`config.mk`:
```
export PLATFORM = ihp-sg13g2
export DESIGN_NAME = instr_encoder
export DESIGN_NICKNAME = d
export VERILOG_FILES = /design/src/rtl/instr_encoder.sv
export SDC_FILE = /design/constraint.sdc
export NUM_CORES = 1
export LEC_CHECK = 0
export BUFFER_PORTS_ARGS = -buffer_cell sg13g2_buf_2
export CORE_MARGIN = 20
export CORE_UTILIZATION = 61
export DETAILED_ROUTE_END_ITERATION = 16
export PLACE_DENSITY_LB_ADDON = 0.15
export SLEW_MARGIN = 20
export SYNTH_ARGS = -nofsm -noshare
export SYNTH_HDL_FRONTEND = slang
export SYNTH_SLANG_ARGS = --single-unit
```
`constraint.sdc`:
```
create_clock -name clk -period 2.4 [get_ports clk]
set_input_delay 0.36 -clock clk [delete_from_list [all_inputs] [get_ports clk]]
set_output_delay 0.36 -clock clk [all_outputs]
set_load 0.01 [all_outputs]
```
`src/rtl/instr_encoder.sv`:
```
// Encodes symbolic instruction requests into 32-bit ISA words and queues them
// in a small FIFO that drains onto an auto-addressed instruction-memory write port.
module instr_encoder #(
  parameter int                 DEPTH     = 4,
  parameter int                 ADDR_W    = 32,
  parameter logic [ADDR_W-1:0]  BASE_ADDR = '0,
  parameter int                 ADDR_STEP = 4
) (
  input  logic              clk,
  input  logic              rst,
  input  logic              clear,
  input  logic              in_valid,
  output logic              in_ready,
  input  logic [3:0]        in_kind,
  input  logic [2:0]        in_aluop,
  input  logic [4:0]        in_rs,
  input  logic [4:0]        in_rt,
  input  logic [4:0]        in_rd,
  input  logic [15:0]       in_imm,
  input  logic [25:0]       in_target,
  output logic              out_valid,
  input  logic              out_ready,
  output logic [ADDR_W-1:0] out_addr,
  output logic [31:0]       out_data,
  output logic              err,
  output logic              err_sticky,
  output logic [15:0]       word_count
);

  localparam int PTR_W = $clog2(DEPTH);
  localparam int CNT_W = PTR_W + 1;

  function automatic logic [31:0] encode(
    input logic [3:0]  kind,
    input logic [2:0]  aluop,
    input logic [4:0]  rs,
    input logic [4:0]  rt,
    input logic [4:0]  rd,
    input logic [15:0] imm,
    input logic [25:0] target
  );
    logic [31:0] word;
    word = '0;
    case (kind)
      4'd0:    word = {6'b000000, rs, rt, rd, 5'd0, 3'b000, aluop};
      4'd1:    word = {6'b000000, rs, 5'd0, 5'd0, 5'd0, 6'b001000};
      4'd2:    word = {3'b010, aluop, rs, rt, imm};
      4'd3:    word = {6'b100011, rs, rt, imm};
      4'd4:    word = {6'b101011, rs, rt, imm};
      4'd5:    word = {6'b110000, rs, rt, imm};
      4'd6:    word = {6'b110001, target};
      4'd7:    word = {6'b110011, target};
      default: word = '0;
    endcase
    return word;
  endfunction

  logic [31:0]      mem [DEPTH];
  logic [PTR_W-1:0] wr_ptr;
  logic [PTR_W-1:0] rd_ptr;
  logic [CNT_W-1:0] count;
  logic [31:0]      word_p0;
  logic             push;
  logic             push_legal;
  logic             pop;
  logic             flush;

  // Stage p0: request decode and handshake qualification
  assign in_ready   = (count != CNT_W'(DEPTH));
  assign out_valid  = (count != '0);
  assign push       = in_valid && in_ready;
  assign push_legal = push && !in_kind[3];
  assign pop        = out_valid && out_ready;
  assign flush      = rst || clear;
  assign word_p0    = encode(in_kind, in_aluop, in_rs, in_rt, in_rd, in_imm, in_target);

  // An empty FIFO presents zero so the word port shows nothing stale
  assign out_data = out_valid ? mem[rd_ptr] : '0;

  // Stage p1: FIFO storage, pointers, address and status registers
  always_ff @(posedge clk) begin
    if (!flush && push_legal) begin
      mem[wr_ptr] <= word_p0;
    end
  end

  always_ff @(posedge clk) begin
    if (flush) begin
      wr_ptr     <= '0;
      rd_ptr     <= '0;
      count      <= '0;
      out_addr   <= BASE_ADDR;
      err        <= 1'b0;
      err_sticky <= 1'b0;
      word_count <= '0;
    end else begin
      err <= push && in_kind[3];
      if (push && in_kind[3]) begin
        err_sticky <= 1'b1;
      end
      if (push_legal) begin
        wr_ptr <= wr_ptr + PTR_W'(1);
      end
      if (pop) begin
        rd_ptr     <= rd_ptr + PTR_W'(1);
        out_addr   <= out_addr + ADDR_W'(ADDR_STEP);
        word_count <= word_count + 16'd1;
      end
      case ({push_legal, pop})
        2'b10:   count <= count + CNT_W'(1);
        2'b01:   count <= count - CNT_W'(1);
        default: count <= count;
      endcase
    end
  end

endmodule
```
==> results_dict.tcl, run 1 <==
set metrics [dict create \
    dp.cells 1209 \
    arrival_ns 1.65 \
    io_buffers 150 \
    cts_tree "done" \
    finalWeightedCongestion 0.5490 \
    synth_top_area_frac 0.5486 \
    cts.sinks 185 \
    clockBufferDepth 3 \
    hold_viol_final 0 \
    power_leakage_nw 489.1 \
    final_cell_mix "185 x dfrbpq_1, 185 x tiehi, 153 x buf_2, 150 x nand2_1, 124 x o21ai_1" \
    grt_use_total 0.1005 \
    grt_overflow 0 \
    antenna_found_initial 0 \
    rows 42 \
    synth_area_leaders "dfrbpq_1 55%, mux4_1 7.4%, o21ai_1 6.8%" \
    die_w_um 204.6 \
    fin_nets 1329 \
    post_cts_resized 0 \
    cap_violations 0 \
    cts_setup_buffers 0 \
    slew_viol_final 0 \
    num_vias 6954 \
    synth.avg_cell_area_um2 19.12 \
    synth_comb_area_leader "simple AND/OR/NAND/NOR gates" \
    ys_seq_area_frac 0.5486 \
    grt_pass1_vias 7305 \
    tightest_slew_ns 0.4319 \
    violations "fanout limit" \
    place_hpwl_um 24190 \
    fin_tns_setup_ns 0 \
    grt_max_degree 17 \
    ys_seq_elements 185 \
    synth_xor_area_frac 0.04042 \
    hp-class "input pin to flip-flop" \
    wl_per_cell_um 24.71 \
    finalSetupViolations 0 \
    ys_warn_count 1 \
    clkTransAtPathRegs_ns 0.03 \
    wl_metal2_um 17330 \
    initial_core_util 0.6339 \
    fillerInstances 980 \
    reg2reg_slack_ns 0.73 \
    cts_made_buffers 49 \
    r2r-start "out_addr[16]" \
    clockRootBuffer "buf_8" \
    critPathMaxStageDelay_ns 0.29 \
    r2r_cells 6 \
    nWellTaps 0 \
    final_cell_area_mm2 0.02064 \
    drv_fanout 1 \
    drc_errors 0 \
    drt_iter0_markers 255 \
    finalPower_mw 7.704 \
    grt_pass1_wl_um 49260 \
    ios 153 \
    synth_simple_gate_area_frac 0.1749 \
    crit_end "out_data[13]" \
    slew_headroom 0.8278 \
    fp.dieH_um 204.6 \
    worstSetupPathType "flip-flop to primary output" \
    rsz0062_at_grt "no" \
    crit_fanout 8 \
    fp.dieArea_mm2 0.04185 \
    syn_to_final_growth_pct 24.96 \
    antenna_left 0 \
    final_cells 1265 \
    yosys.area.top_type "dfrbpq_1" \
    clk_latency_ns 0.37 \
    crit_path_cell_trace "nor3_2 -> inv_2 -> buf_1 -> buf_1 -> and2_1 -> buf_2" \
    drt-total-wl_um 31260 \
    hold_slack_ns 0.2336 \
    fin_skew_ns 0.006846 \
    power_density_mw_per_mm2 373.2 \
    cp-startpoint "count[2]" \
    firstDrtPassIters 4 \
    cp.required_ns 2.04 \
    crit_slowest_cell "nor3_2" \
    drive_gt1_frac 0.1692 \
    synth.distinct_cells 35 \
    coreArea_mm2 0.02606 \
    synth.area.mux_share 0.1035 \
    peakVddDrop_mv 13.01 \
    run_status "finished with violations" \
    fmax_ghz 0.4967 \
    finalCriticalPeriod_ns 2.013 \
    crit_path_end_kind "primary output" \
    timing.rr.end "out_addr[28]" \
    synth_cells 864 \
    period_share 0.8389 \
    multiInputGateArea_mm2 0.006686 \
    cp-start-kind "flip-flop" \
    wl_metal4_um 484 \
    synth_area_mm2 0.01652 \
    cts_hold_buffers 0 \
    place_area_mm2 0.01910 \
    htree_levels 5 \
    regArea_mm2 0.009063 \
    diodes 0 \
    cp_common_cell "buf_1" \
    synth_compound_area_frac 0.08598 \
    metal3_length_um 13440 \
    post_drt_via_cell_ratio 5.497 \
]
==> synthesized netlist by cell type (all sizes together) <==
library cell,number
a221oi,8
nor4,7
tiehi,1
nand3,24
nor2,66
a21oi,10
nor3,8
mux4,32
dfrbpq,185
or2,1
a21o,1
and4,5
o21ai,124
mux2,27
or4,5
xor2,31
nand3b,1
and2,51
buf,69
tielo,1
or3,2
a22oi,7
xnor2,15
nor2b,4
nand4,16
nand2b,3
inv,10
nand2,150
==> kinds of logic (layout without fill, tap and decap cells) <==
kind of cell	count (synthesis)	in the layout
buf+inv	79	295
xor+xnor	46	46
mux	59	59
compound gates	150	150
simple gates	343	343
flops	185	185
other cells	2	187
==> area by class of cell <==
cell class	instances	area share
flip-flops and latches	185	0.4390
multi-input cells	598	0.3239
repair buffers	229	0.09395
clock buffers	49	0.07286
tie cells	187	0.06574
inverters	10	0.002725
clock inverters	7	0.001846
==> state kept, by name, summed over array words and instances, names as in the netlist, named ones only <==
name and flops:
mem 128, count 3, rd_ptr 2, wr_ptr 2, err 1, err_sticky 1
word_count 16, out_addr 30
==> worst min path at each step <==
stage,start,end,depth (start not counted)
floorplan,mem[1][0],mem[1][0],2
global placement,mem[1][4],mem[1][4],2
detailed placement,mem[1][6],mem[1][6],2
CTS,clear,wr_ptr[1],3
global route,clear,wr_ptr[1],3
finish,clear,wr_ptr[1],3
==> routing by layer <==
layer	global-route usage	share of wire	up-vias
Metal1	-	-	3768
Metal4	0.0006338	0.015	0
Metal2	0.2576	0.55	3096
Metal5	0	0	-
Metal3	0.1554	0.43	90
==> worst max-delay path, delay by kind of cell, from the launching register on <==
family,cells,cell delay (ns)
flops,1,0.23
buf+inv,4,0.65
simple gates,2,0.40
==> where the power goes <==
part | total [mW] | switching (mW) | internal [mW]
clock | 2.95 | 0.960 | 1.99
combinational | 0.365 | 0.193 | 0.172
sequential | 4.39 | 0.0456 | 4.35
==> stage by stage <==
| step | setup slack (ns) | utilization |
|---|---|---|
| after detailed placement | 0.6504 | 0.7329 |
| after CTS | 0.3201 | 0.7921 |
| final | 0.3867 | 0.7921 |
| after global placement | 0.6615 | 0.7329 |
| after floorplan | 1.115 | - |
| after global routing | 0.1988 | 0.7921 |
(Power assumes the default switching activity.)
==> run 2: changes to the inputs <==
Settings changed: CORE_UTILIZATION 61 to 57.
Clock period 2.4 ns to 2 ns, I/O delays scaled along.
==> results_dict.tcl, run 2 (synthesis results as in run 1) <==
set metrics [dict create \
    largestRegisters "mem (128), out_addr (30), word_count (16)" \
    wl_per_cell_um 24.20 \
    place_hpwl_um 24190 \
    io_buffers 150 \
    drt-total-wl_um 30760 \
    clkTransAtPathRegs_ns 0.03 \
    syn_to_final_growth_pct 25.24 \
    wl_metal2_um 16270 \
    coreArea_mm2 0.02826 \
    fin_skew_ns 0.003842 \
    cts_tree "done" \
    final_cell_mix "185 x dfrbpq_1, 185 x tiehi, 154 x buf_2, 150 x nand2_1, 124 x o21ai_1" \
    cap_violations 0 \
    worstSetupPathType "flip-flop to primary output" \
    post_drt_via_cell_ratio 5.491 \
    final_cells 1271 \
    cp.required_ns 1.70 \
    violations "fanout limit" \
    antenna_left 0 \
    clockBufferDepth 3 \
    fmax_ghz 0.5409 \
    finalPower_mw 9.218 \
    power_density_mw_per_mm2 445.6 \
    hp-start "in_kind[3]" \
    finalCriticalPeriod_ns 1.849 \
    die_w_um 210.2 \
    drt_iter0_markers 263 \
    cts.sinks 185 \
    drc_errors 0 \
    grt_pass1_vias 7315 \
    drv_fanout 1 \
    firstDrtPassIters 5 \
    htree_levels 5 \
    cp-start-kind "flip-flop" \
    diodes 0 \
    grt_use_total 0.09321 \
    setup_ws_ns 0.1513 \
    fp.dieArea_mm2 0.04420 \
    num_vias 6979 \
    crit_fanout 7 \
    grt_overflow 0 \
    hold_viol_final 0 \
    r2r-start "out_addr[16]" \
    peakVddDrop_mv 5.855 \
    crit_path_end_kind "primary output" \
    finish.utilization 0.7321 \
    period_share 0.9243 \
    fin_nets 1335 \
    largest-register "mem" \
    antenna_found_initial 0 \
    finalSetupViolations 0 \
    post-place-ws_ns 0.3496 \
    tightest_slew_ns 0.4649 \
    rows 44 \
    hp-class "input pin to flip-flop" \
    run_status "finished with violations" \
    slew_headroom 0.8146 \
    metal3_length_um 14210 \
    drive_gt1_frac 0.1692 \
    slew_viol_final 0 \
    dp.cells 1213 \
    fp.dieH_um 210.2 \
    clk_latency_ns 0.37 \
    largest_reg_flops 128 \
    grt_max_degree 17 \
    finalWeightedCongestion 0.5440 \
    wl_metal4_um 279 \
    grt_pass1_wl_um 48640 \
    cts_made_buffers 49 \
    ios 153 \
    power_leakage_nw 610.5 \
    nWellTaps 0 \
    clockRootBuffer "buf_8" \
    arrival_ns 1.55 \
    fin_tns_setup_ns 0 \
    initial_core_util 0.5846 \
    cts_hold_buffers 0 \
    rsz0062_at_grt "no" \
]
[run 2: power breakdown]
part           internal (mW)  total, mW  switching [mW]
Sequential              5.22       5.27          0.0503
Clock                   2.38       3.52            1.13
Combinational          0.207      0.436           0.228
[run 2: critical path: stages (launching register included)]
cell	delay [ns]
dfrbpq_1	0.32
buf_1	0.36
mux4_1	0.33
and2_1	0.09
buf_2	0.08
[run 2: what timing repair did]
item                       in CTS  in global routing
setup endpoints to repair       0                 15
gates resized for setup         0                  0
setup buffers                   0                  2
[run 2: final cells by class]
type	count	area (µm²)
Clock buffer	49	1504
Clock inverter	7	38.10
Fill cell	1209	7571
Inverter	10	56.25
Multi-Input combinational cell	598	6686
Sequential cell	185	9063
Tie cell	187	1357
Timing Repair Buffer	235	1985
[run 2: worst paths after layout]
kind | endpoint | slack [ns] | cells after the start
hold reg to reg | mem[0][7] | 0.28 | 2
hold / removal | err | 0.23 | 3
setup reg to reg | out_addr[30] | 0.41 | 6
setup / recovery | out_data[16] | 0.15 | 4
[run 2: metrics by stage]
stage / instance area, µm² / hold slack, ns
after CTS: 20680 / 0.2051
final: 20690 / 0.2305
after detailed placement: 19130 / 0.2754
after global placement: 19130 / 0.2705
after floorplan: 17860 / 0.2622
after global routing: 20690 / 0.2165
[run 2: layer usage]
metal / GRT usage / vias up / share of wire
Metal5: 0 / - / 0
Metal4: 0.0001995 / 0 / 0.0091
Metal3: 0.1537 / 66 / 0.46
Metal2: 0.2269 / 3134 / 0.53
Metal1: - / 3779 / -
==> run 3: changes to the inputs <==
Settings changed: CORE_UTILIZATION 57 to 61.
Clock period 2 ns to 2.2 ns, I/O delays scaled along.
==> results_dict.tcl, run 3 (synthesis results as in run 1) <==
set metrics [dict create \
    run_status "finished with violations" \
    violations "fanout limit" \
    io_buffers 150 \
    grt_max_degree 17 \
    place_hpwl_um 24330 \
    slew_viol_final 0 \
    wl_metal4_um 522 \
    finalCriticalPeriod_ns 1.908 \
    grt_pass1_wl_um 49780 \
    nWellTaps 0 \
    drv_fanout 1 \
    power_density_mw_per_mm2 408.0 \
    coreArea_mm2 0.02606 \
    slew_headroom 0.8251 \
    htree_levels 5 \
    cp.required_ns 1.87 \
    largestRegisters "mem (128), out_addr (30), word_count (16)" \
    final_cell_mix "185 x dfrbpq_1, 185 x tiehi, 156 x buf_2, 150 x nand2_1, 124 x o21ai_1" \
    drt_iter0_markers 218 \
    largest-register "mem" \
    ios 153 \
    post_cts_resized 0 \
    cts_tree "done" \
    fin_nets 1324 \
    tightest_slew_ns 0.4384 \
    clockBufferDepth 3 \
    cp-start-kind "flip-flop" \
    drt-total-wl_um 31470 \
    peakVddDrop_mv 10.12 \
    cts_hold_buffers 0 \
    top_layer "Metal4" \
    metal3_length_um 13680 \
    diodes 0 \
    clockRootBuffer "buf_8" \
    fin_tns_setup_ns 0 \
    antenna_left 0 \
    hold_viol_final 0 \
    power_leakage_nw 474.8 \
    fmax_ghz 0.5240 \
    drc_errors 0 \
    post_drt_via_cell_ratio 5.532 \
    clk_latency_ns 0.37 \
    finalSetupViolations 0 \
    largest_reg_flops 128 \
    num_vias 6970 \
    cap_violations 0 \
    place_area_mm2 0.01907 \
    clkTransAtPathRegs_ns 0.03 \
    crit_fanout 8 \
    grt_overflow 0 \
    wl_per_cell_um 24.98 \
    cts_made_buffers 49 \
    crit_path_end_kind "primary output" \
    arrival_ns 1.58 \
    die_w_um 204.6 \
    hp-class "input pin to flip-flop" \
    grt_pass1_vias 7383 \
    finalWeightedCongestion 0.5512 \
    syn_to_final_growth_pct 24.78 \
    period_share 0.8674 \
    fp.dieH_um 204.6 \
    fp.dieArea_mm2 0.04185 \
    fin_skew_ns 0.008342 \
    rows 42 \
    final_cell_area_mm2 0.02061 \
    wl_metal2_um 17270 \
    initial_core_util 0.6339 \
    worstSetupPathType "flip-flop to primary output" \
    rsz0062_at_grt "no" \
    antenna_found_initial 0 \
    cts.sinks 185 \
    firstDrtPassIters 4 \
    grt_use_total 0.1013 \
    drive_gt1_frac 0.1722 \
    cts_setup_buffers 0 \
]
-- run 3: area by class of cell --
class / count / area (µm²)
clock buffer: 49 / 1504
clock inverter: 7 / 38.10
fill: 1066 / 5449
inverter: 10 / 56.25
multi-input combinational: 598 / 6686
sequential: 185 / 9063
tie: 187 / 1357
timing repair buffer: 224 / 1909
-- run 3: per-layer routing --
metal | vias to the layer above | global-route usage
Metal1 | 3757 | -
Metal2 | 3115 | 0.2599
Metal3 | 98 | 0.1568
Metal4 | 0 | 0
Metal5 | - | 0
-- run 3: worst max-delay path, stage by stage, from the launching register on --
cell and delay, ns:
dfrbpq_1 0.23, nor3_2 0.31, inv_2 0.13, buf_1 0.18
buf_1 0.17, and2_1 0.10, buf_2 0.08
-- run 3: power by group --
part | total, mW | internal (mW) | switching, mW
Clock | 3.22 | 2.17 | 1.05
Sequential | 4.79 | 4.74 | 0.0479
Combinational | 0.400 | 0.187 | 0.212
-- run 3: through the flow --
stage | hold WS (ns) | util | cells | power, mW | setup WS, ns
2_1_floorplan | 0.2622 | - | 1049 | 5.094 | 0.9449
6_report | 0.2508 | 0.7909 | 1260 | 8.409 | 0.2918
5_1_grt | 0.2559 | 0.7909 | 1260 | 8.611 | 0.1883
3_3_place_gp | 0.2718 | 0.7318 | 1204 | 5.205 | 0.4890
4_1_cts | 0.2349 | 0.7909 | 1260 | 8.423 | 0.2918
3_5_place_dp | 0.2757 | 0.7318 | 1204 | 5.219 | 0.4642
-- run 3: final timing paths --
check / cells after the start / startpoint / slack, ns / to
worst min register to register: 2 / mem[2][8] / 0.28 / mem[2][8]
worst max-delay path: 6 / count[2] / 0.29 / out_data[9]
worst max register to register: 6 / out_addr[16] / 0.56 / out_addr[30]
worst min-delay path: 3 / in_aluop[2] / 0.25 / mem[0][28]
